The PDK used here is IHP SG13G2 with a modified .lib file: the timing, capacitance and power values were changed, while the .lef, .gds and wire RC files are unchanged. All results below are for the modified .lib, and differ from what the original PDK gives.

## src/rtl/button_debounce_array_if.sv

```systemverilog
// Pin-side and control-side signal bundle for the button debouncer.
// The raw pins flow in. Debounced level, press, release and repeat flow out.
// The release and repeat pulses carry a _pulse suffix because "release" and
// "repeat" are reserved words in SystemVerilog.
interface button_debounce_array_if #(
  parameter int N_BTN = 5
);
  logic [N_BTN-1:0] button_in;
  logic [N_BTN-1:0] level;
  logic [N_BTN-1:0] press;
  logic [N_BTN-1:0] release_pulse;
  logic [N_BTN-1:0] repeat_pulse;

  // Board / stimulus side: drives the pins and observes the debounced results.
  modport master (
    output button_in,
    input  level,
    input  press,
    input  release_pulse,
    input  repeat_pulse
  );

  // Debouncer side: samples the pins and produces the debounced results.
  modport slave (
    input  button_in,
    output level,
    output press,
    output release_pulse,
    output repeat_pulse
  );
endinterface

```

## src/rtl/button_debounce_array.sv

```systemverilog
// N-channel push-button debouncer.
// Each channel has the following stages:
//   - a 2-FF synchronizer;
//   - a saturating up/down integrator;
//   - a hysteresis level register;
//   - press and release edge pulses;
//   - an IDLE/DELAY/RATE auto-repeat FSM.
// The channels are fully independent. All outputs are registered.
module button_debounce_array #(
  parameter int N_BTN        = 5,
  parameter int CNT_W        = 16,
  parameter int HI_TH        = 49152,
  parameter int LO_TH        = 16384,
  parameter int RPT_W        = 24,
  parameter int REPEAT_DELAY = 12500000,
  parameter int REPEAT_RATE  = 2500000
) (
  input  logic                   clk,
  input  logic                   rst,
  button_debounce_array_if.slave bus
);

  typedef enum logic [1:0] {
    RPT_IDLE  = 2'd0,
    RPT_DELAY = 2'd1,
    RPT_RATE  = 2'd2
  } rpt_state_t;

  localparam logic [CNT_W-1:0] CNT_MAX  = {CNT_W{1'b1}};
  localparam logic [CNT_W-1:0] CNT_ZERO = {CNT_W{1'b0}};
  localparam logic [CNT_W-1:0] CNT_ONE  = {{(CNT_W-1){1'b0}}, 1'b1};
  localparam logic [CNT_W-1:0] HI_C     = CNT_W'(HI_TH);
  localparam logic [CNT_W-1:0] LO_C     = CNT_W'(LO_TH);

  localparam logic [RPT_W-1:0] RCNT_ZERO = {RPT_W{1'b0}};
  localparam logic [RPT_W-1:0] RCNT_ONE  = {{(RPT_W-1){1'b0}}, 1'b1};
  localparam logic [RPT_W-1:0] DELAY_C   = RPT_W'(REPEAT_DELAY);
  localparam logic [RPT_W-1:0] RATE_C    = RPT_W'(REPEAT_RATE);

  // A zero first-repeat delay turns the repeat feature off entirely.
  localparam bit RPT_EN = (REPEAT_DELAY != 0);

  logic [N_BTN-1:0] sync1_q, sync1_d;
  logic [N_BTN-1:0] sync2_q, sync2_d;
  logic [N_BTN-1:0] level_q, level_d;
  logic [N_BTN-1:0] press_q, press_d;
  logic [N_BTN-1:0] release_q, release_d;
  logic [N_BTN-1:0] repeat_q, repeat_d;

  logic [CNT_W-1:0] cnt_q  [N_BTN];
  logic [CNT_W-1:0] cnt_d  [N_BTN];
  logic [RPT_W-1:0] rcnt_q [N_BTN];
  logic [RPT_W-1:0] rcnt_d [N_BTN];
  rpt_state_t       state_q[N_BTN];
  rpt_state_t       state_d[N_BTN];

  // Synchronizer chain: the integrator sees the pins two edges late.
  always_comb begin
    sync1_d = bus.button_in;
    sync2_d = sync1_q;
  end

  // Integrator and hysteresis level.
  // The level is decided from the registered count, so it lags the count by one edge.
  always_comb begin
    level_d = level_q;
    for (int i = 0; i < N_BTN; i++) begin
      cnt_d[i] = cnt_q[i];
      if (sync2_q[i] && (cnt_q[i] != CNT_MAX)) begin
        cnt_d[i] = cnt_q[i] + CNT_ONE;
      end else if (!sync2_q[i] && (cnt_q[i] != CNT_ZERO)) begin
        cnt_d[i] = cnt_q[i] - CNT_ONE;
      end else begin
        cnt_d[i] = cnt_q[i];
      end

      if (cnt_q[i] >= HI_C) begin
        level_d[i] = 1'b1;
      end else if (cnt_q[i] <= LO_C) begin
        level_d[i] = 1'b0;
      end else begin
        level_d[i] = level_q[i];
      end
    end
  end

  // Edge pulses are derived from the next level, so they register together with the level change.
  always_comb begin
    press_d   = level_d & ~level_q;
    release_d = ~level_d & level_q;
  end

  // Auto-repeat FSM.
  // A falling level overrides everything, so a release never coincides with a repeat.
  always_comb begin
    repeat_d = {N_BTN{1'b0}};
    for (int i = 0; i < N_BTN; i++) begin
      state_d[i] = state_q[i];
      rcnt_d[i]  = rcnt_q[i];
      if (!level_d[i]) begin
        state_d[i] = RPT_IDLE;
        rcnt_d[i]  = RCNT_ZERO;
      end else begin
        case (state_q[i])
          RPT_IDLE: begin
            if (RPT_EN && press_d[i]) begin
              state_d[i] = RPT_DELAY;
              rcnt_d[i]  = RCNT_ONE;
            end else begin
              state_d[i] = RPT_IDLE;
            end
          end
          RPT_DELAY: begin
            if (rcnt_q[i] == DELAY_C) begin
              state_d[i]  = RPT_RATE;
              rcnt_d[i]   = RCNT_ONE;
              repeat_d[i] = 1'b1;
            end else begin
              rcnt_d[i] = rcnt_q[i] + RCNT_ONE;
            end
          end
          RPT_RATE: begin
            if (rcnt_q[i] == RATE_C) begin
              rcnt_d[i]   = RCNT_ONE;
              repeat_d[i] = 1'b1;
            end else begin
              rcnt_d[i] = rcnt_q[i] + RCNT_ONE;
            end
          end
          default: begin
            state_d[i] = RPT_IDLE;
            rcnt_d[i]  = RCNT_ZERO;
          end
        endcase
      end
    end
  end

  // State registers: an asynchronous reset clears everything without emitting a release.
  always_ff @(posedge clk or posedge rst) begin
    if (rst) begin
      sync1_q   <= {N_BTN{1'b0}};
      sync2_q   <= {N_BTN{1'b0}};
      level_q   <= {N_BTN{1'b0}};
      press_q   <= {N_BTN{1'b0}};
      release_q <= {N_BTN{1'b0}};
      repeat_q  <= {N_BTN{1'b0}};
      for (int i = 0; i < N_BTN; i++) begin
        cnt_q[i]   <= CNT_ZERO;
        rcnt_q[i]  <= RCNT_ZERO;
        state_q[i] <= RPT_IDLE;
      end
    end else begin
      sync1_q   <= sync1_d;
      sync2_q   <= sync2_d;
      level_q   <= level_d;
      press_q   <= press_d;
      release_q <= release_d;
      repeat_q  <= repeat_d;
      for (int i = 0; i < N_BTN; i++) begin
        cnt_q[i]   <= cnt_d[i];
        rcnt_q[i]  <= rcnt_d[i];
        state_q[i] <= state_d[i];
      end
    end
  end

  assign bus.level         = level_q;
  assign bus.press         = press_q;
  assign bus.release_pulse = release_q;
  assign bus.repeat_pulse  = repeat_q;

endmodule
```

## src/flat_wrapper.sv

```systemverilog
// flat-port wrapper written by rule: the top's interface ports become plain ports
module button_debounce_array_flat 
#(
  parameter int N_BTN        = 5,
  parameter int CNT_W        = 16,
  parameter int HI_TH        = 49152,
  parameter int LO_TH        = 16384,
  parameter int RPT_W        = 24,
  parameter int REPEAT_DELAY = 12500000,
  parameter int REPEAT_RATE  = 2500000
)
  (clk, rst, bus_button_in, bus_level, bus_press, bus_release_pulse, bus_repeat_pulse);
  button_debounce_array_if #(.N_BTN(N_BTN)) bus_i ();
  input  logic clk;
  input  logic rst;
  input wire logic [$bits(bus_i.button_in)-1:0] bus_button_in;
  output wire logic [$bits(bus_i.level)-1:0] bus_level;
  output wire logic [$bits(bus_i.press)-1:0] bus_press;
  output wire logic [$bits(bus_i.release_pulse)-1:0] bus_release_pulse;
  output wire logic [$bits(bus_i.repeat_pulse)-1:0] bus_repeat_pulse;
  assign bus_i.button_in = bus_button_in;
  assign bus_level = bus_i.level;
  assign bus_press = bus_i.press;
  assign bus_release_pulse = bus_i.release_pulse;
  assign bus_repeat_pulse = bus_i.repeat_pulse;
  button_debounce_array #(.N_BTN(N_BTN), .CNT_W(CNT_W), .HI_TH(HI_TH), .LO_TH(LO_TH), .RPT_W(RPT_W), .REPEAT_DELAY(REPEAT_DELAY), .REPEAT_RATE(REPEAT_RATE)) u_core (.clk(clk), .rst(rst), .bus(bus_i));
endmodule
```

## config.mk

```make
export PLATFORM = ihp-sg13g2
export DESIGN_NAME = button_debounce_array_flat
export DESIGN_NICKNAME = d
export VERILOG_FILES = /design/src/rtl/button_debounce_array_if.sv /design/src/rtl/button_debounce_array.sv /design/src/flat_wrapper.sv
export SDC_FILE = /design/constraint.sdc
export NUM_CORES = 1
export LEC_CHECK = 0
export ABC_AREA = 1
export BUFFER_PORTS_ARGS = -buffer_cell sg13g2_buf_4
export CORE_MARGIN = 24
export CORE_UTILIZATION = 40
export DETAILED_ROUTE_END_ITERATION = 6
export GPL_ROUTABILITY_DRIVEN = 0
export LIB_FILES = /design/modified/sg13g2_stdcell_typ_1p20V_25C.lib
export RECOVER_POWER = 25
export SLEW_MARGIN = 20
export SYNTH_ARGS = -nofsm -noshare
export SYNTH_HDL_FRONTEND = slang
export SYNTH_SLANG_ARGS = --single-unit
```

## constraint.sdc

```tcl
create_clock -name clk -period 3.9 [get_ports clk]
set_input_delay 0.585 -clock clk [delete_from_list [all_inputs] [get_ports clk]]
set_output_delay 0.585 -clock clk [all_outputs]
set_load 0.05 [all_outputs]
```

## ihp-sg13g2_excerpts/config.mk

```make
# Excerpt of ihp-sg13g2/config.mk
# The design's config.mk overrides what is set with ?=.
export DONT_USE_CELLS += \
sg13g2_lgcp_1 \
sg13g2_sighold \
sg13g2_slgcp_1 \
sg13g2_dfrbp_2
export IO_PLACER_V ?= Metal2
export IO_PLACER_H ?= Metal3
export CORE_MARGIN ?= 17.5
export PLACE_DENSITY ?= 0.65
export MIN_ROUTING_LAYER    ?= Metal2
export MAX_ROUTING_LAYER    ?= Metal5
```

## ihp-sg13g2_excerpts/tech.lef

```lef
# Excerpt of ihp-sg13g2/lef/sg13g2_tech.lef
LAYER Metal1
  TYPE ROUTING ;
  DIRECTION HORIZONTAL ;
  PITCH 0.42 ;
  WIDTH 0.16 ;
END Metal1
LAYER Metal2
  TYPE ROUTING ;
  DIRECTION VERTICAL ;
  PITCH 0.48 ;
  WIDTH 0.20 ;
END Metal2
LAYER Metal3
  TYPE ROUTING ;
  DIRECTION HORIZONTAL ;
  PITCH 0.42 ;
  WIDTH 0.20 ;
END Metal3
LAYER Metal4
  TYPE ROUTING ;
  DIRECTION VERTICAL ;
  PITCH 0.48 ;
  WIDTH 0.20 ;
END Metal4
LAYER Metal5
  TYPE ROUTING ;
  DIRECTION HORIZONTAL ;
  PITCH 0.42 ;
  WIDTH 0.20 ;
END Metal5
# Excerpt of ihp-sg13g2/lef/sg13g2_stdcell.lef
SITE CoreSite
  CLASS CORE ;
  SIZE 0.48 BY 3.78 ;
END CoreSite
```

## ihp-sg13g2_excerpts/setRC.tcl

```tcl
# Excerpt of ihp-sg13g2/setRC.tcl
# kohm/um and pF/um, for estimates until the routed wires are extracted.
set_layer_rc -layer Metal2 -resistance 2.53519E-03 -capacitance 1.69121E-04
set_layer_rc -layer Metal3 -resistance 1.54329E-03 -capacitance 1.82832E-04
set_layer_rc -layer Metal4 -resistance 6.31424E-04 -capacitance 1.66454E-04
set_layer_rc -layer Metal5 -resistance 6.84051E-04 -capacitance 8.57431E-05
set_wire_rc -signal -resistance 2.07259E-03 -capacitance 1.73072E-04
set_wire_rc -clock -resistance 2.48603E-03 -capacitance 1.44812E-04
```

## ihp-sg13g2_excerpts/modified/cells.lib

```liberty
/* modified .lib: these are not the original PDK's values */
/* An excerpt, not the whole library; the values are the modified ones that the flow read. Cells:
   for some kinds of gate, the type with the most instances after synthesis of the first run. It
   also covers part of the worst setup path after synthesis of the first run. Delay tables are given
   for some arcs of that path, cut to the rows and columns near its slews and loads. Further tables
   are examples, with their first few index points only. Everything else is left out. */
/* /design/modified/sg13g2_stdcell_typ_1p20V_25C.lib (modified) */
library (sg13g2_stdcell_typ_1p20V_25C) {
  delay_model : table_lookup;
  capacitive_load_unit (1,pf);
  leakage_power_unit : "1pW";
  time_unit : "1ns";
  voltage_unit : "1V";
  input_threshold_pct_fall : 50;
  input_threshold_pct_rise : 50;
  nom_voltage : 1.2;
  output_threshold_pct_fall : 50;
  output_threshold_pct_rise : 50;
  slew_lower_threshold_pct_fall : 20;
  slew_lower_threshold_pct_rise : 20;
  slew_upper_threshold_pct_fall : 80;
  slew_upper_threshold_pct_rise : 80;
  power_lut_template (POWER_7x7ds1) {
    variable_1 : input_transition_time;
    variable_2 : total_output_net_capacitance;
  }
  lu_table_template (TIMING_DELAY_7x7ds1) {
    variable_1 : input_net_transition;
    variable_2 : total_output_net_capacitance;
  }
  power_lut_template (passive_POWER_7x1ds1) {
    variable_1 : input_transition_time;
  }
  cell (sg13g2_a21oi_1) {
    area : 9.072;
    cell_leakage_power : 117.911;
    pin (Y) {
      direction : "output";
      function : "!((A1*A2)+B1)";
      timing () {
        related_pin : "A1";
        timing_sense : negative_unate;
        timing_type : combinational;
        cell_rise (TIMING_DELAY_7x7ds1) {
          index_1 ("0.0186, 0.0966, 0.174");
          index_2 ("0.001, 0.0234");
          values ( \
            "0.0487866, 0.185851", \
            "0.0755537, 0.219608", \
            "0.0902061, 0.24799" \
          );
        }
      }
    }
    pin (A1) {
      direction : "input";
      capacitance : 0.00217002;
    }
    pin (A2) {
      direction : "input";
      capacitance : 0.00219563;
    }
    pin (B1) {
      direction : "input";
      capacitance : 0.00207237;
    }
  }
  cell (sg13g2_and3_1) {
    area : 12.7008;
    cell_leakage_power : 162.795;
    pin (X) {
      direction : "output";
      function : "(A*B*C)";
      timing () {
        related_pin : "A";
        timing_sense : positive_unate;
        timing_type : combinational;
        cell_rise (TIMING_DELAY_7x7ds1) {
          index_1 ("0.0186, 0.0966, 0.174");
          index_2 ("0.001, 0.0234");
          values ( \
            "0.101587, 0.187024", \
            "0.137521, 0.223534", \
            "0.163679, 0.251427" \
          );
        }
      }
    }
    pin (A) {
      direction : "input";
      capacitance : 0.00210465;
    }
    pin (B) {
      direction : "input";
      capacitance : 0.00208696;
    }
    pin (C) {
      direction : "input";
      capacitance : 0.00209366;
    }
  }
  cell (sg13g2_buf_1) {
    area : 7.2576;
    cell_leakage_power : 169.888;
    pin (X) {
      direction : "output";
      function : "A";
    }
    pin (A) {
      direction : "input";
      capacitance : 0.00190125;
    }
  }
  cell (sg13g2_buf_4) {
    area : 14.5152;
    pin (X) {
      direction : "output";
      function : "A";
      timing () {
        related_pin : "A";
        timing_sense : positive_unate;
        timing_type : combinational;
        cell_fall (TIMING_DELAY_7x7ds1) {
          index_1 ("0.0186, 0.0966");
          index_2 ("0.001, 0.0936");
          values ( \
            "0.0512046, 0.10385", \
            "0.081873, 0.135345" \
          );
        }
      }
    }
    pin (A) {
      direction : "input";
      capacitance : 0.00310981;
    }
  }
  cell (sg13g2_dfrbpq_1) {
    area : 48.9888;
    cell_leakage_power : 975.086;
    pin (Q) {
      direction : "output";
      function : "IQ";
      timing () {
        related_pin : "CLK";
        timing_sense : non_unate;
        timing_type : rising_edge;
        cell_fall (TIMING_DELAY_7x7ds1) {
          index_1 ("0.0186, 0.0966");
          index_2 ("0.001, 0.0234, 0.039");
          values ( \
            "0.22217, 0.30113, 0.350973", \
            "0.276327, 0.355468, 0.405508" \
          );
        }
      }
    }
    pin (CLK) {
      direction : "input";
      capacitance : 0.00216035;
      internal_power () {
        rise_power (passive_POWER_7x1ds1) {
          index_1 ("0.0186, 0.0966, 0.174");
          values ( \
            "0.0114887, 0.0110869, 0.0111144" \
          );
        }
      }
    }
    pin (D) {
      direction : "input";
      capacitance : 0.0011073;
    }
    pin (RESET_B) {
      direction : "input";
      capacitance : 0.00396759;
    }
    ff (IQ,IQN) {
      clear : "RESET_B'";
      clocked_on : "CLK";
      next_state : "D";
    }
  }
  cell (sg13g2_inv_1) {
    area : 5.4432;
    cell_leakage_power : 59.853;
    pin (Y) {
      direction : "output";
      function : "!(A)";
    }
    pin (A) {
      direction : "input";
      capacitance : 0.00263805;
    }
  }
  cell (sg13g2_inv_4) {
    area : 10.8864;
    pin (Y) {
      direction : "output";
      function : "!(A)";
      timing () {
        related_pin : "A";
        timing_sense : negative_unate;
        timing_type : combinational;
        cell_rise (TIMING_DELAY_7x7ds1) {
          index_1 ("0.0186, 0.0966");
          index_2 ("0.001, 0.0936");
          values ( \
            "0.0160416, 0.0810332", \
            "0.0298234, 0.121751" \
          );
        }
      }
    }
    pin (A) {
      direction : "input";
      capacitance : 0.0103234;
    }
  }
  cell (sg13g2_nand2_1) {
    area : 7.2576;
    cell_leakage_power : 92.62;
    pin (Y) {
      direction : "output";
      function : "!(A*B)";
      internal_power () {
        related_pin : "B";
        rise_power (POWER_7x7ds1) {
          index_1 ("0.0186, 0.0966, 0.174");
          index_2 ("0.001, 0.0234");
          values ( \
            "0.00140025, 0.00150616", \
            "0.00129074, 0.00140844", \
            "0.00137425, 0.00136417" \
          );
        }
      }
    }
    pin (A) {
      direction : "input";
      capacitance : 0.00227988;
    }
    pin (B) {
      direction : "input";
      capacitance : 0.00235271;
    }
  }
  cell (sg13g2_nand4_1) {
    area : 10.8864;
    pin (Y) {
      direction : "output";
      function : "!(A*B*C*D)";
      timing () {
        related_pin : "C";
        timing_sense : negative_unate;
        timing_type : combinational;
        cell_fall (TIMING_DELAY_7x7ds1) {
          index_1 ("0.0186, 0.0966");
          index_2 ("0.001, 0.0234");
          values ( \
            "0.0696869, 0.22626", \
            "0.0922592, 0.25265" \
          );
        }
      }
    }
    pin (A) {
      direction : "input";
      capacitance : 0.00226811;
    }
    pin (B) {
      direction : "input";
      capacitance : 0.00237817;
    }
    pin (C) {
      direction : "input";
      capacitance : 0.00239297;
    }
    pin (D) {
      direction : "input";
      capacitance : 0.00236948;
    }
  }
  cell (sg13g2_nor2_1) {
    area : 7.2576;
    cell_leakage_power : 72.9727;
    pin (Y) {
      direction : "output";
      function : "!(A+B)";
      internal_power () {
        related_pin : "B";
        rise_power (POWER_7x7ds1) {
          index_1 ("0.0186, 0.0966, 0.174");
          index_2 ("0.001, 0.0234, 0.039");
          values ( \
            "0.00152439, 0.00180951, 0.00181122", \
            "0.00146746, 0.00163666, 0.0016609", \
            "0.00157262, 0.00162156, 0.00163455" \
          );
        }
      }
    }
    pin (A) {
      direction : "input";
      capacitance : 0.00285824;
    }
    pin (B) {
      direction : "input";
      capacitance : 0.00274392;
    }
  }
  cell (sg13g2_nor4_2) {
    area : 21.7728;
    pin (Y) {
      direction : "output";
      function : "!(A+B+C+D)";
      timing () {
        related_pin : "D";
        timing_sense : negative_unate;
        timing_type : combinational;
        cell_rise (TIMING_DELAY_7x7ds1) {
          index_1 ("0.0186, 0.0966");
          index_2 ("0.001, 0.0468");
          values ( \
            "0.052926, 0.288927", \
            "0.0735566, 0.310701" \
          );
        }
      }
    }
    pin (A) {
      direction : "input";
      capacitance : 0.00541335;
    }
    pin (B) {
      direction : "input";
      capacitance : 0.00537413;
    }
    pin (C) {
      direction : "input";
      capacitance : 0.00533174;
    }
    pin (D) {
      direction : "input";
      capacitance : 0.00520193;
    }
  }
  cell (sg13g2_o21ai_1) {
    area : 9.072;
    cell_leakage_power : 138.038;
    pin (Y) {
      direction : "output";
      function : "!((A1+A2)*B1)";
      timing () {
        related_pin : "A2";
        timing_sense : negative_unate;
        timing_type : combinational;
        cell_fall (TIMING_DELAY_7x7ds1) {
          index_1 ("0.0186, 0.0966, 0.174");
          index_2 ("0.001, 0.0234");
          values ( \
            "0.0373563, 0.126989", \
            "0.0594373, 0.160304", \
            "0.0715077, 0.187769" \
          );
        }
      }
    }
    pin (A1) {
      direction : "input";
      capacitance : 0.00262981;
    }
    pin (A2) {
      direction : "input";
      capacitance : 0.00260567;
    }
    pin (B1) {
      direction : "input";
      capacitance : 0.00250351;
    }
  }
  cell (sg13g2_or2_1) {
    area : 9.072;
    cell_leakage_power : 136.725;
    pin (X) {
      direction : "output";
      function : "(A+B)";
      timing () {
        related_pin : "A";
        timing_sense : positive_unate;
        timing_type : combinational;
        cell_rise (TIMING_DELAY_7x7ds1) {
          index_1 ("0.0186, 0.0966");
          index_2 ("0.001, 0.0234, 0.039");
          values ( \
            "0.0518574, 0.112554, 0.152512", \
            "0.086048, 0.147226, 0.187233" \
          );
        }
      }
    }
    pin (A) {
      direction : "input";
      capacitance : 0.00187625;
    }
    pin (B) {
      direction : "input";
      capacitance : 0.00174581;
    }
  }
  cell (sg13g2_xnor2_1) {
    area : 14.5152;
    cell_leakage_power : 253.197;
    pin (Y) {
      direction : "output";
      function : "!(A^B)";
      timing () {
        related_pin : "A";
        timing_sense : non_unate;
        timing_type : combinational;
        cell_rise (TIMING_DELAY_7x7ds1) {
          index_1 ("0.0186, 0.0966, 0.174");
          index_2 ("0.001, 0.0234");
          values ( \
            "0.0598357, 0.205057", \
            "0.0901316, 0.240441", \
            "0.108952, 0.271004" \
          );
        }
      }
    }
    pin (A) {
      direction : "input";
      capacitance : 0.00556557;
    }
    pin (B) {
      direction : "input";
      capacitance : 0.00503743;
    }
  }
}
```

# results with the modified .lib
## Use of the excerpt's cells after synthesis of the first run

Cells by type:

| cell type | count | area of all instances (um^2) |
|---|---|---|
| nand2_1 | 279 | 2024.9 |
| nor2_1 | 266 | 1930.5 |
| inv_1 | 254 | 1382.6 |
| dfrbpq_1 | 240 | 11757.3 |
| o21ai_1 | 142 | 1288.2 |
| buf_1 | 116 | 841.9 |
| xnor2_1 | 67 | 972.5 |
| a21oi_1 | 52 | 471.7 |
| nand4_1 | 44 | 479.0 |
| and3_1 | 14 | 177.8 |
| buf_4 | 12 | 174.2 |
| inv_4 | 4 | 43.5 |
| or2_1 | 3 | 27.2 |
| nor4_2 | 2 | 43.5 |
| types not in the excerpt (21) | 454 | 4572.2 |
| total | 1949 | 26187.1 |

## Worst setup path after synthesis of the first run, arc by arc

OpenSTA, ideal clock, no wires.

| launch | value |
|---|---|
| path type | flip-flop to flip-flop |
| launch clock arrival | 0.0000 ns |

Arc by arc:

| cell type | timing arc | transitions | slew at the input (ns) | output load (pF) | arc delay (ns) |
|---|---|---|---|---|---|
| dfrbpq_1 | CLK->Q | rise->fall | 0.0000 | 0.0071 | 0.2307 |
| buf_8 | A->X | fall->fall | 0.0460 | 0.0201 | 0.0679 |
| inv_4 | A->Y | fall->rise | 0.0197 | 0.0053 | 0.0193 |
| nand4_1 | C->Y | rise->fall | 0.0130 | 0.0078 | 0.1152 |
| nor2_2 | A->Y | fall->rise | 0.1083 | 0.0047 | 0.0655 |
| nand2_2 | B->Y | rise->fall | 0.0452 | 0.0076 | 0.0498 |
| nor2_2 | B->Y | fall->rise | 0.0412 | 0.0028 | 0.0363 |
| o21ai_1 | A2->Y | rise->fall | 0.0289 | 0.0030 | 0.0483 |
| buf_4 | A->X | fall->fall | 0.0397 | 0.0125 | 0.0661 |
| nand2_2 | A->Y | fall->rise | 0.0209 | 0.0081 | 0.0276 |
| nor2_2 | B->Y | rise->fall | 0.0286 | 0.0071 | 0.0259 |
| buf_8 | A->X | fall->fall | 0.0346 | 0.0246 | 0.0648 |
| nor4_2 | D->Y | fall->rise | 0.0208 | 0.0101 | 0.1006 |
| nand2_2 | A->Y | rise->fall | 0.1275 | 0.0103 | 0.0705 |
| nor3_2 | C->Y | fall->rise | 0.0535 | 0.0101 | 0.0838 |
| nand2_2 | A->Y | rise->fall | 0.0880 | 0.0103 | 0.0622 |
| nor3_2 | C->Y | fall->rise | 0.0479 | 0.0101 | 0.0823 |
| nand2_2 | A->Y | rise->fall | 0.0874 | 0.0103 | 0.0620 |
| nor3_2 | C->Y | fall->rise | 0.0478 | 0.0101 | 0.0823 |
| nand2_2 | A->Y | rise->fall | 0.0874 | 0.0129 | 0.0678 |
| nor2_2 | B->Y | fall->rise | 0.0538 | 0.0082 | 0.0546 |
| nor2_1 | B->Y | rise->fall | 0.0489 | 0.0051 | 0.0352 |
| nor3_2 | C->Y | fall->rise | 0.0276 | 0.0011 | 0.0420 |

| at the end point | value |
|---|---|
| arrival time | 1.5605 ns |
| required time | 3.7244 ns |
| setup slack | 2.1639 ns |

# results with the modified .lib
==> reports/qor.csv, run 1 <==
stage,metric,value,unit
outcome,status,"complete, no violations",
grt,grt_antenna_before_repair,0,
timing,fin_skew,0.00592,ns
placed_design,dp_slack,1.81,ns
timing,drv_slew,0,
routing,metal3_length,17.9,mm
timing,relSlewSlack,0.814,
hold_path,whs_endpoint,u_core.sync2_q[4]$_DFF_PP0_,
timing,setup_tns,0,ns
synth,avgSynthCellArea,13.4,sq um
routing,drt_pre_antenna_iters,5,
grt,grt_pass1_wl,68.9,mm
routing,antenna_left,0,
floorplan,io_pins,27,
timing,hold_violations,0,
worst_setup_path,crit_chain,inv_4 > nor4_1 > nand2_1 > nor2_2 > nor2_1 > buf_1 > inv_4 > buf_1 > nand2_1 > o21ai_1 > nand3_1 > nand2_2 > nand2_1 > nand3_1 > nand3_1 > nand3_1 > nand3_1 > nand3_1 > nand4_1 > nand2_1 > nand2_1 > nand2_1,
worst_setup_path,critPathBufInv,4,
power_and_ir_drop,power_density,305,nW/um^2
synth,yosysWarnings,1,
worst_setup_path,cp-end-kind,flop,
routing,wl,41.2,mm
hold_path,hp-class,flop to flop,
final_layout,drive_above_1_share,0.0684,
timing,drv_fanout,0,
clock_network,clk_transition_reported_paths,0.02,ns
final_layout,antenna_cells,0,
synth,synthXorXnorAreaFrac,0.0438,
grt,grtUsageTotal,0.0583,
run,drv_cap,0,
final_layout,nNetsFinal,1936,
grt,grt_remaining_overflow,0,
hold_path,hold_start,u_core.sync1_q[4]$_DFF_PP0_,
final_layout,final_common_cell,nand2_1,
final_layout,final_area,27400,sq um
grt,grt_max_degree,9,
placed_design,dp_hpwl,31.5,mm
timing,fin_crit_sh,0.548,
synth,syn_nets,1956,
worst_setup_path,startpoint_type,flop,
timing,rsz0062_at_grt,no,
worst_setup_path,max_stage_delay,0.33,ns
clock_network,htreeDepth,3,
routing,via_count,11900,
routing,metal2Wirelength,22.3,mm
clock_network,cts_tree,done,
timing,max_freq,468,MHz
clock_network,cts_buffer_depth,3,
floorplan,die_w,304,um
worst_setup_path,crit_fanout,7,
worst_setup_path,worstRegToRegCells,22,
synth,synth_comb_area_leader,simple AND/OR/NAND/NOR gates,
synth,yosysSeqAreaShare,0.449,
final_layout,final_cell_mix,"281 x nand2_1, 266 x nor2_1, 254 x inv_1",
synth,synthMuxAreaShare,0,
timing,setup_viol,0,
clock_network,cts_resized,0,
synth,ys_types,35,
clock_network,cts_inserted_buffers,39,
clock_network,clockRootBuffer,buf_8,
timing,setup_slack,1.76,ns
floorplan,die_h,304,um
placed_design,portBuffers,26,
routing,post_drt_wl_per_cell,21.3,um
final_layout,areaGrowthSynthToFinish,4.50,%
synth,synthFlopType,dfrbpq_1,
synth,syn_area,26200,sq um
placed_design,place_area,25700,sq um
clock_network,clk_latency,0.22,ns
power_and_ir_drop,ir_drop,6.77,mV
timing,max_slew.worst_pin.slew,0.467,ns
worst_setup_path,crit_arrival,2.19,ns
clock_network,cts_sinks,240,
floorplan,start_util,0.404,
clock_network,postCtsSetupBuffers,0,
synth,synth_compound_area_frac,0.0725,
grt,grt_pass1_vias,11900,
clock_network,cts_hold_buf,0,
worst_setup_path,r2r-end,u_core.cnt_q[47]$_DFFE_PP0P_,
hold_path,hold_depth,0,
floorplan,die-area,92300,sq um
synth,netlist_instances,1949,
timing,min_period,2.14,ns
floorplan,taps,0,
routing,viasPerCell,6.15,
synth,synthSimpleGateAreaFrac,0.324,
floorplan,num_rows,67,
routing,first_iter_violations,678,
floorplan,core_area,64800,sq um
routing,metal4WireLength,923,um
worst_setup_path,r2r_start,u_core.cnt_q[37]$_DFFE_PP0P_,
routing,drc,0,
worst_setup_path,critPathKind,flop to flop,
synth,ys_ff_latch,240,
worst_setup_path,r2r_slack,1.76,ns
worst_setup_path,cp_top_family,simple AND/OR/NAND/NOR gates,
worst_setup_path,required,3.95,ns
power_and_ir_drop,leakagePower,4.61,uW
worst_setup_path,slowest_stage,dfrbpq_1,
## report_power, final
| group | internal [uW] | total (uW) | switching [uW] |
|---|---|---|---|
| clock network | 1170 | 1800 | 628 |
| registers | 4220 | 4490 | 271 |
| logic | 673 | 2050 | 1380 |
| total | 6060 | 8350 | 2280 |
## registers in the layout, summed over array words and instances, names as in the netlist
name	count
u_core.sync2_q	5
u_core.bus.press	5
u_core.bus.level	5
u_core.state_q	10
u_core.rcnt_q	120
u_core.bus.repeat_pulse	5
u_core.bus.release_pulse	5
u_core.cnt_q	80
u_core.sync1_q	5
## layer usage
metal,global-route usage,up-vias,part of all wire
Metal1,-,6310,-
Metal3,0.0933,206,0.44
Metal4,0.000184,4,0.022
Metal5,0,-,0.00015
Metal2,0.145,5341,0.54
## worst max-delay path by stage
stage | startpoint | end | slack, ns | depth (start not counted)
floorplan | rst | u_core.bus.level[0]$_DFF_PP0_ | 1.34 | 1
global placement | u_core.cnt_q[30]$_DFFE_PP0P_ | u_core.cnt_q[31]$_DFFE_PP0P_ | 1.88 | 24
finish | u_core.cnt_q[37]$_DFFE_PP0P_ | u_core.cnt_q[47]$_DFFE_PP0P_ | 1.76 | 22
CTS | u_core.cnt_q[37]$_DFFE_PP0P_ | u_core.cnt_q[47]$_DFFE_PP0P_ | 1.79 | 22
detailed placement | u_core.cnt_q[37]$_DFFE_PP0P_ | u_core.cnt_q[47]$_DFFE_PP0P_ | 1.81 | 22
global route | u_core.cnt_q[79]$_DFFE_PP0P_ | u_core.cnt_q[79]$_DFFE_PP0P_ | 1.54 | 21
## cell usage after synthesis, types with 4 or more instances
| cell type | instances | share of area |
|---|---|---|
| nor4_1 | 33 | 0.014 |
| buf_2 | 22 | 0.0076 |
| inv_4 | 4 | 0.0017 |
| nor2_2 | 14 | 0.0058 |
| and4_1 | 5 | 0.0028 |
| nand3b_1 | 11 | 0.0053 |
| and3_1 | 14 | 0.0068 |
| buf_8 | 6 | 0.0054 |
| nand4_1 | 44 | 0.018 |
| buf_4 | 12 | 0.0067 |
| o21ai_1 | 142 | 0.049 |
| xor2_1 | 12 | 0.0067 |
| nor3_1 | 131 | 0.045 |
| buf_1 | 116 | 0.032 |
| nor3_2 | 7 | 0.0044 |
| inv_1 | 254 | 0.053 |
| xnor2_1 | 67 | 0.037 |
| a21oi_1 | 52 | 0.018 |
| nand2_2 | 20 | 0.0083 |
| a21o_1 | 6 | 0.0029 |
| nor2b_1 | 31 | 0.011 |
| nor2b_2 | 7 | 0.0034 |
| nand2_1 | 279 | 0.077 |
| nand2b_1 | 35 | 0.012 |
| nor2_1 | 266 | 0.074 |
| and2_1 | 7 | 0.0024 |
| nand3_1 | 83 | 0.029 |
| dfrbpq_1 | 240 | 0.45 |
| inv_2 | 15 | 0.0042 |
## stage by stage
step                      instances  total power [uW]  hold WS [ns]   util
after floorplan                1949              6140         0.266      -
after CTS                      1929              8390         0.275  0.422
after detailed placement       1888              6560         0.267  0.397
after global routing           1929              8830         0.279  0.422
final                          1929              8350         0.275  0.422
after global placement         1888              6530         0.268  0.397
## worst reg2reg max path: stages, from the launching register on
cell and delay, ns:
dfrbpq_1 0.33, inv_4 0.04, nor4_1 0.14, nand2_1 0.09, nor2_2 0.06, nor2_1 0.07
buf_1 0.13, inv_4 0.05, buf_1 0.12, nand2_1 0.07, o21ai_1 0.07, nand3_1 0.09
nand2_2 0.05, nand2_1 0.07, nand3_1 0.05, nand3_1 0.09, nand3_1 0.06, nand3_1 0.07
nand3_1 0.07, nand4_1 0.11, nand2_1 0.06, nand2_1 0.04, nand2_1 0.03
## kinds of logic after synthesis
group | count (synthesis)
AOI/OAI and AO/OA | 205
and+or+nand+nor | 995
buffers and inverters | 430
xor gates and xnor gates | 79
DFF | 240
## cell type report
class                   instances  area [sq um]
repair buffers                 95           878
inverters                     274          1550
flip-flops and latches        240         11800
fillers                      3953         37400
clock buffers                  41          1660
multi-input cells            1279         11500
Note: power is estimated with default switching activity, not from simulation.
==> run 2: changes to the inputs <==
- ABC_AREA: 1 -> 0
- clock period: 3.9 -> 1.92 ns (I/O delays scaled with it)
# results with the modified .lib
==> run 2 against run 1 <==
Worst hold slack got worse by 0.0067 ns. Cell area increased by 7.0%. Area after synthesis increased by 10%. Setup slack got worse by 1.6 ns. Via count increased by 11%. Wire length increased by 14%. Critical path depth decreased by 14. Non-clock buffer count increased by 92. Largest power group unchanged. Sequential power increased by 93%.
==> reports/qor.csv, run 2 <==
stage,metric,value,unit
grt,grtUsageTotal,0.0600,
synth,yosysSeqAreaShare,0.407,
timing,relSlewSlack,0.839,
synth,avgSynthCellArea,14.0,sq um
final_layout,final_common_cell,dfrbpq_1,
worst_setup_path,cp-end-kind,flop,
worst_setup_path,crit_fanout,8,
routing,drc,0,
floorplan,io_pins,27,
worst_setup_path,r2r_start,u_core.cnt_q[74]$_DFFE_PP0P_,
synth,synth.top_cell.area_share,0.407,
floorplan,die_w,317,um
timing,max_slew.worst_pin.slew,0.405,ns
worst_setup_path,required,1.94,ns
worst_setup_path,worstRegToRegCells,8,
routing,wl,47.0,mm
floorplan,die-area,100000,sq um
timing,rsz0062_at_grt,no,
synth,netlist_instances,2067,
timing,setup_tns,0,ns
synth,synthFlopType,dfrbpq_1,
routing,via_count,13200,
final_layout,final_cell_mix,"240 x dfrbpq_1, 232 x nor2_1, 160 x buf_1",
worst_setup_path,startpoint_type,flop,
final_layout,final_area,29300,sq um
clock_network,cts_sinks,240,
timing,drv_slew,0,
run,drv_cap,0,
routing,first_iter_violations,714,
power_and_ir_drop,leakagePower,5.13,uW
timing,setup_viol,0,
timing,min_period,1.77,ns
routing,drt_pre_antenna_iters,5,
placed_design,portBuffers,26,
timing,drv_fanout,0,
final_layout,nNetsFinal,1947,
floorplan,die_h,317,um
hold_path,hold_depth,1,
hold_path,hold_start,bus_button_in[4],
grt,grt_pass1_vias,13000,
final_layout,antenna_cells,0,
timing,fin_crit_sh,0.924,
synth,synth_top_cells_by_count,"311 x buf_1, 240 x dfrbpq_1, 232 x nor2_1",
floorplan,num_rows,70,
clock_network,clockRootBuffer,buf_8,
clock_network,cts_tree,done,
power_and_ir_drop,ir_drop,12.0,mV
final_layout,top_register,u_core.rcnt_q,
hold_path,hp-class,input pin to flop,
timing,fin_skew,0.00554,ns
synth,ys_top_cells_by_area,"dfrbpq_1 41%, buf_1 7.8%, nor2_1 5.8%",
clock_network,clk_transition_reported_paths,0.02,ns
placed_design,dp_cells,1898,
worst_setup_path,critPathKind,flop to flop,
hold_path,whs_endpoint,u_core.sync1_q[4]$_DFF_PP0_,
floorplan,core_area,71100,sq um
synth,syn_nets,2074,
clock_network,htreeDepth,3,
worst_setup_path,r2r-end,u_core.cnt_q[76]$_DFFE_PP0P_,
final_layout,areaGrowthSynthToFinish,1.28,%
clock_network,clk_latency,0.22,ns
outcome,status,"complete, no violations",
final_layout,largest_registers,"u_core.rcnt_q: 120 flops, u_core.cnt_q: 80 flops, u_core.state_q: 10 flops",
placed_design,place_area,27600,sq um
worst_setup_path,r2r_slack,0.15,ns
synth,synth.most_common_cell,buf_1,
synth,yosysTopAreaCell,dfrbpq_1,
clock_network,cts_inserted_buffers,39,
final_layout,final_cells,1940,
floorplan,start_util,0.407,
final_layout,largest_reg_flops,120,
synth,ys_types,36,
grt,grt_pass1_wl,78.3,mm
routing,post_drt_wl_per_cell,24.2,um
placed_design,dp_hpwl,35.2,mm
final_layout,drive_above_1_share,0.0381,
worst_setup_path,crit_arrival,1.80,ns
clock_network,cts_hold_buf,0,
timing,max_freq,564,MHz
grt,grt_max_degree,9,
placed_design,dp_slack,0.176,ns
synth,ys_ff_latch,240,
grt,grt_antenna_before_repair,0,
clock_network,cts_buffer_depth,3,
floorplan,taps,0,
synth,syn_area,28900,sq um
timing,setup_slack,0.146,ns
power_and_ir_drop,power_density,520,nW/um^2
grt,grt_remaining_overflow,0,
routing,viasPerCell,6.79,
final_layout,fin_util,0.412,
timing,hold_violations,0,
synth,yosysWarnings,1,
routing,antenna_left,0,
[run 2: logic make-up (layout without fill, tap and decap cells)]
kind of cell           count (synthesis)  after routing  share of synthesized area
flip-flops                           240            240                      0.407
multiplexers                          12             12                    0.00822
XOR/XNOR                             132            132                     0.0662
AO/OA/AOI/OAI                        348            348                      0.121
buffers and inverters                428            301                      0.112
AND/OR/NAND/NOR                      907            907                      0.286
[run 2: metrics by stage]
| stage | hold WS [ns] | total power (uW) |
|---|---|---|
| final | 0.268 | 15200 |
| after global routing | 0.227 | 16000 |
| after CTS | 0.127 | 15300 |
| after detailed placement | 0.270 | 11600 |
| after global placement | 0.269 | 11500 |
| after floorplan | 0.266 | 11100 |
[run 2: final cells by class]
class	count	area, sq um
Fill cell	4346	41800
Multi-Input combinational cell	1399	13900
Inverter	73	399
Sequential cell	240	11800
Clock buffer	41	1660
Timing Repair Buffer	187	1550
[run 2: repair_timing]
item,4_1_cts,5_1_grt
setup buffers,0,1
setup endpoints to repair,0,3
resized for setup,0,1
hold endpoints to repair,0,0
[run 2: per-layer routing]
layer	up-vias	track usage	share of wire	wire, um
Metal4	0	0.000208	0.031	1470
Metal1	6816	-	-	-
Metal2	6038	0.150	0.53	24900
Metal3	325	0.0953	0.44	20700
Metal5	-	0	0	0
[run 2: where the power goes]
group | total, uW | switching, uW | internal [uW]
Clock | 3670 | 1290 | 2380
Combinational | 2890 | 1750 | 1140
Sequential | 8670 | 518 | 8150
Total | 15200 | 3560 | 11700
[run 2: worst max-delay path: stages, from the launching register on]
cell,delay (ns)
dfrbpq_1,0.26
buf_1,0.12
and4_1,0.27
and4_1,0.26
a21oi_1,0.09
o21ai_1,0.15
mux2_1,0.21
xor2_1,0.11
o21ai_1,0.10
[run 2: how the worst max path moves through the flow]
stage | end | cells past startpoint | slack, ns | start
after CTS | u_core.cnt_q[76]$_DFFE_PP0P_ | 8 | 0.16 | u_core.cnt_q[74]$_DFFE_PP0P_
after floorplan | u_core.rcnt_q[119]$_DFFE_PP0P_ | 11 | 0.22 | u_core.bus.level[0]$_DFF_PP0_
after global placement | u_core.cnt_q[76]$_DFFE_PP0P_ | 8 | 0.20 | u_core.cnt_q[74]$_DFFE_PP0P_
final | u_core.cnt_q[76]$_DFFE_PP0P_ | 8 | 0.15 | u_core.cnt_q[74]$_DFFE_PP0P_
after detailed placement | u_core.cnt_q[76]$_DFFE_PP0P_ | 8 | 0.18 | u_core.cnt_q[74]$_DFFE_PP0P_
after global routing | u_core.cnt_q[44]$_DFFE_PP0P_ | 8 | 0.01 | u_core.cnt_q[43]$_DFFE_PP0P_
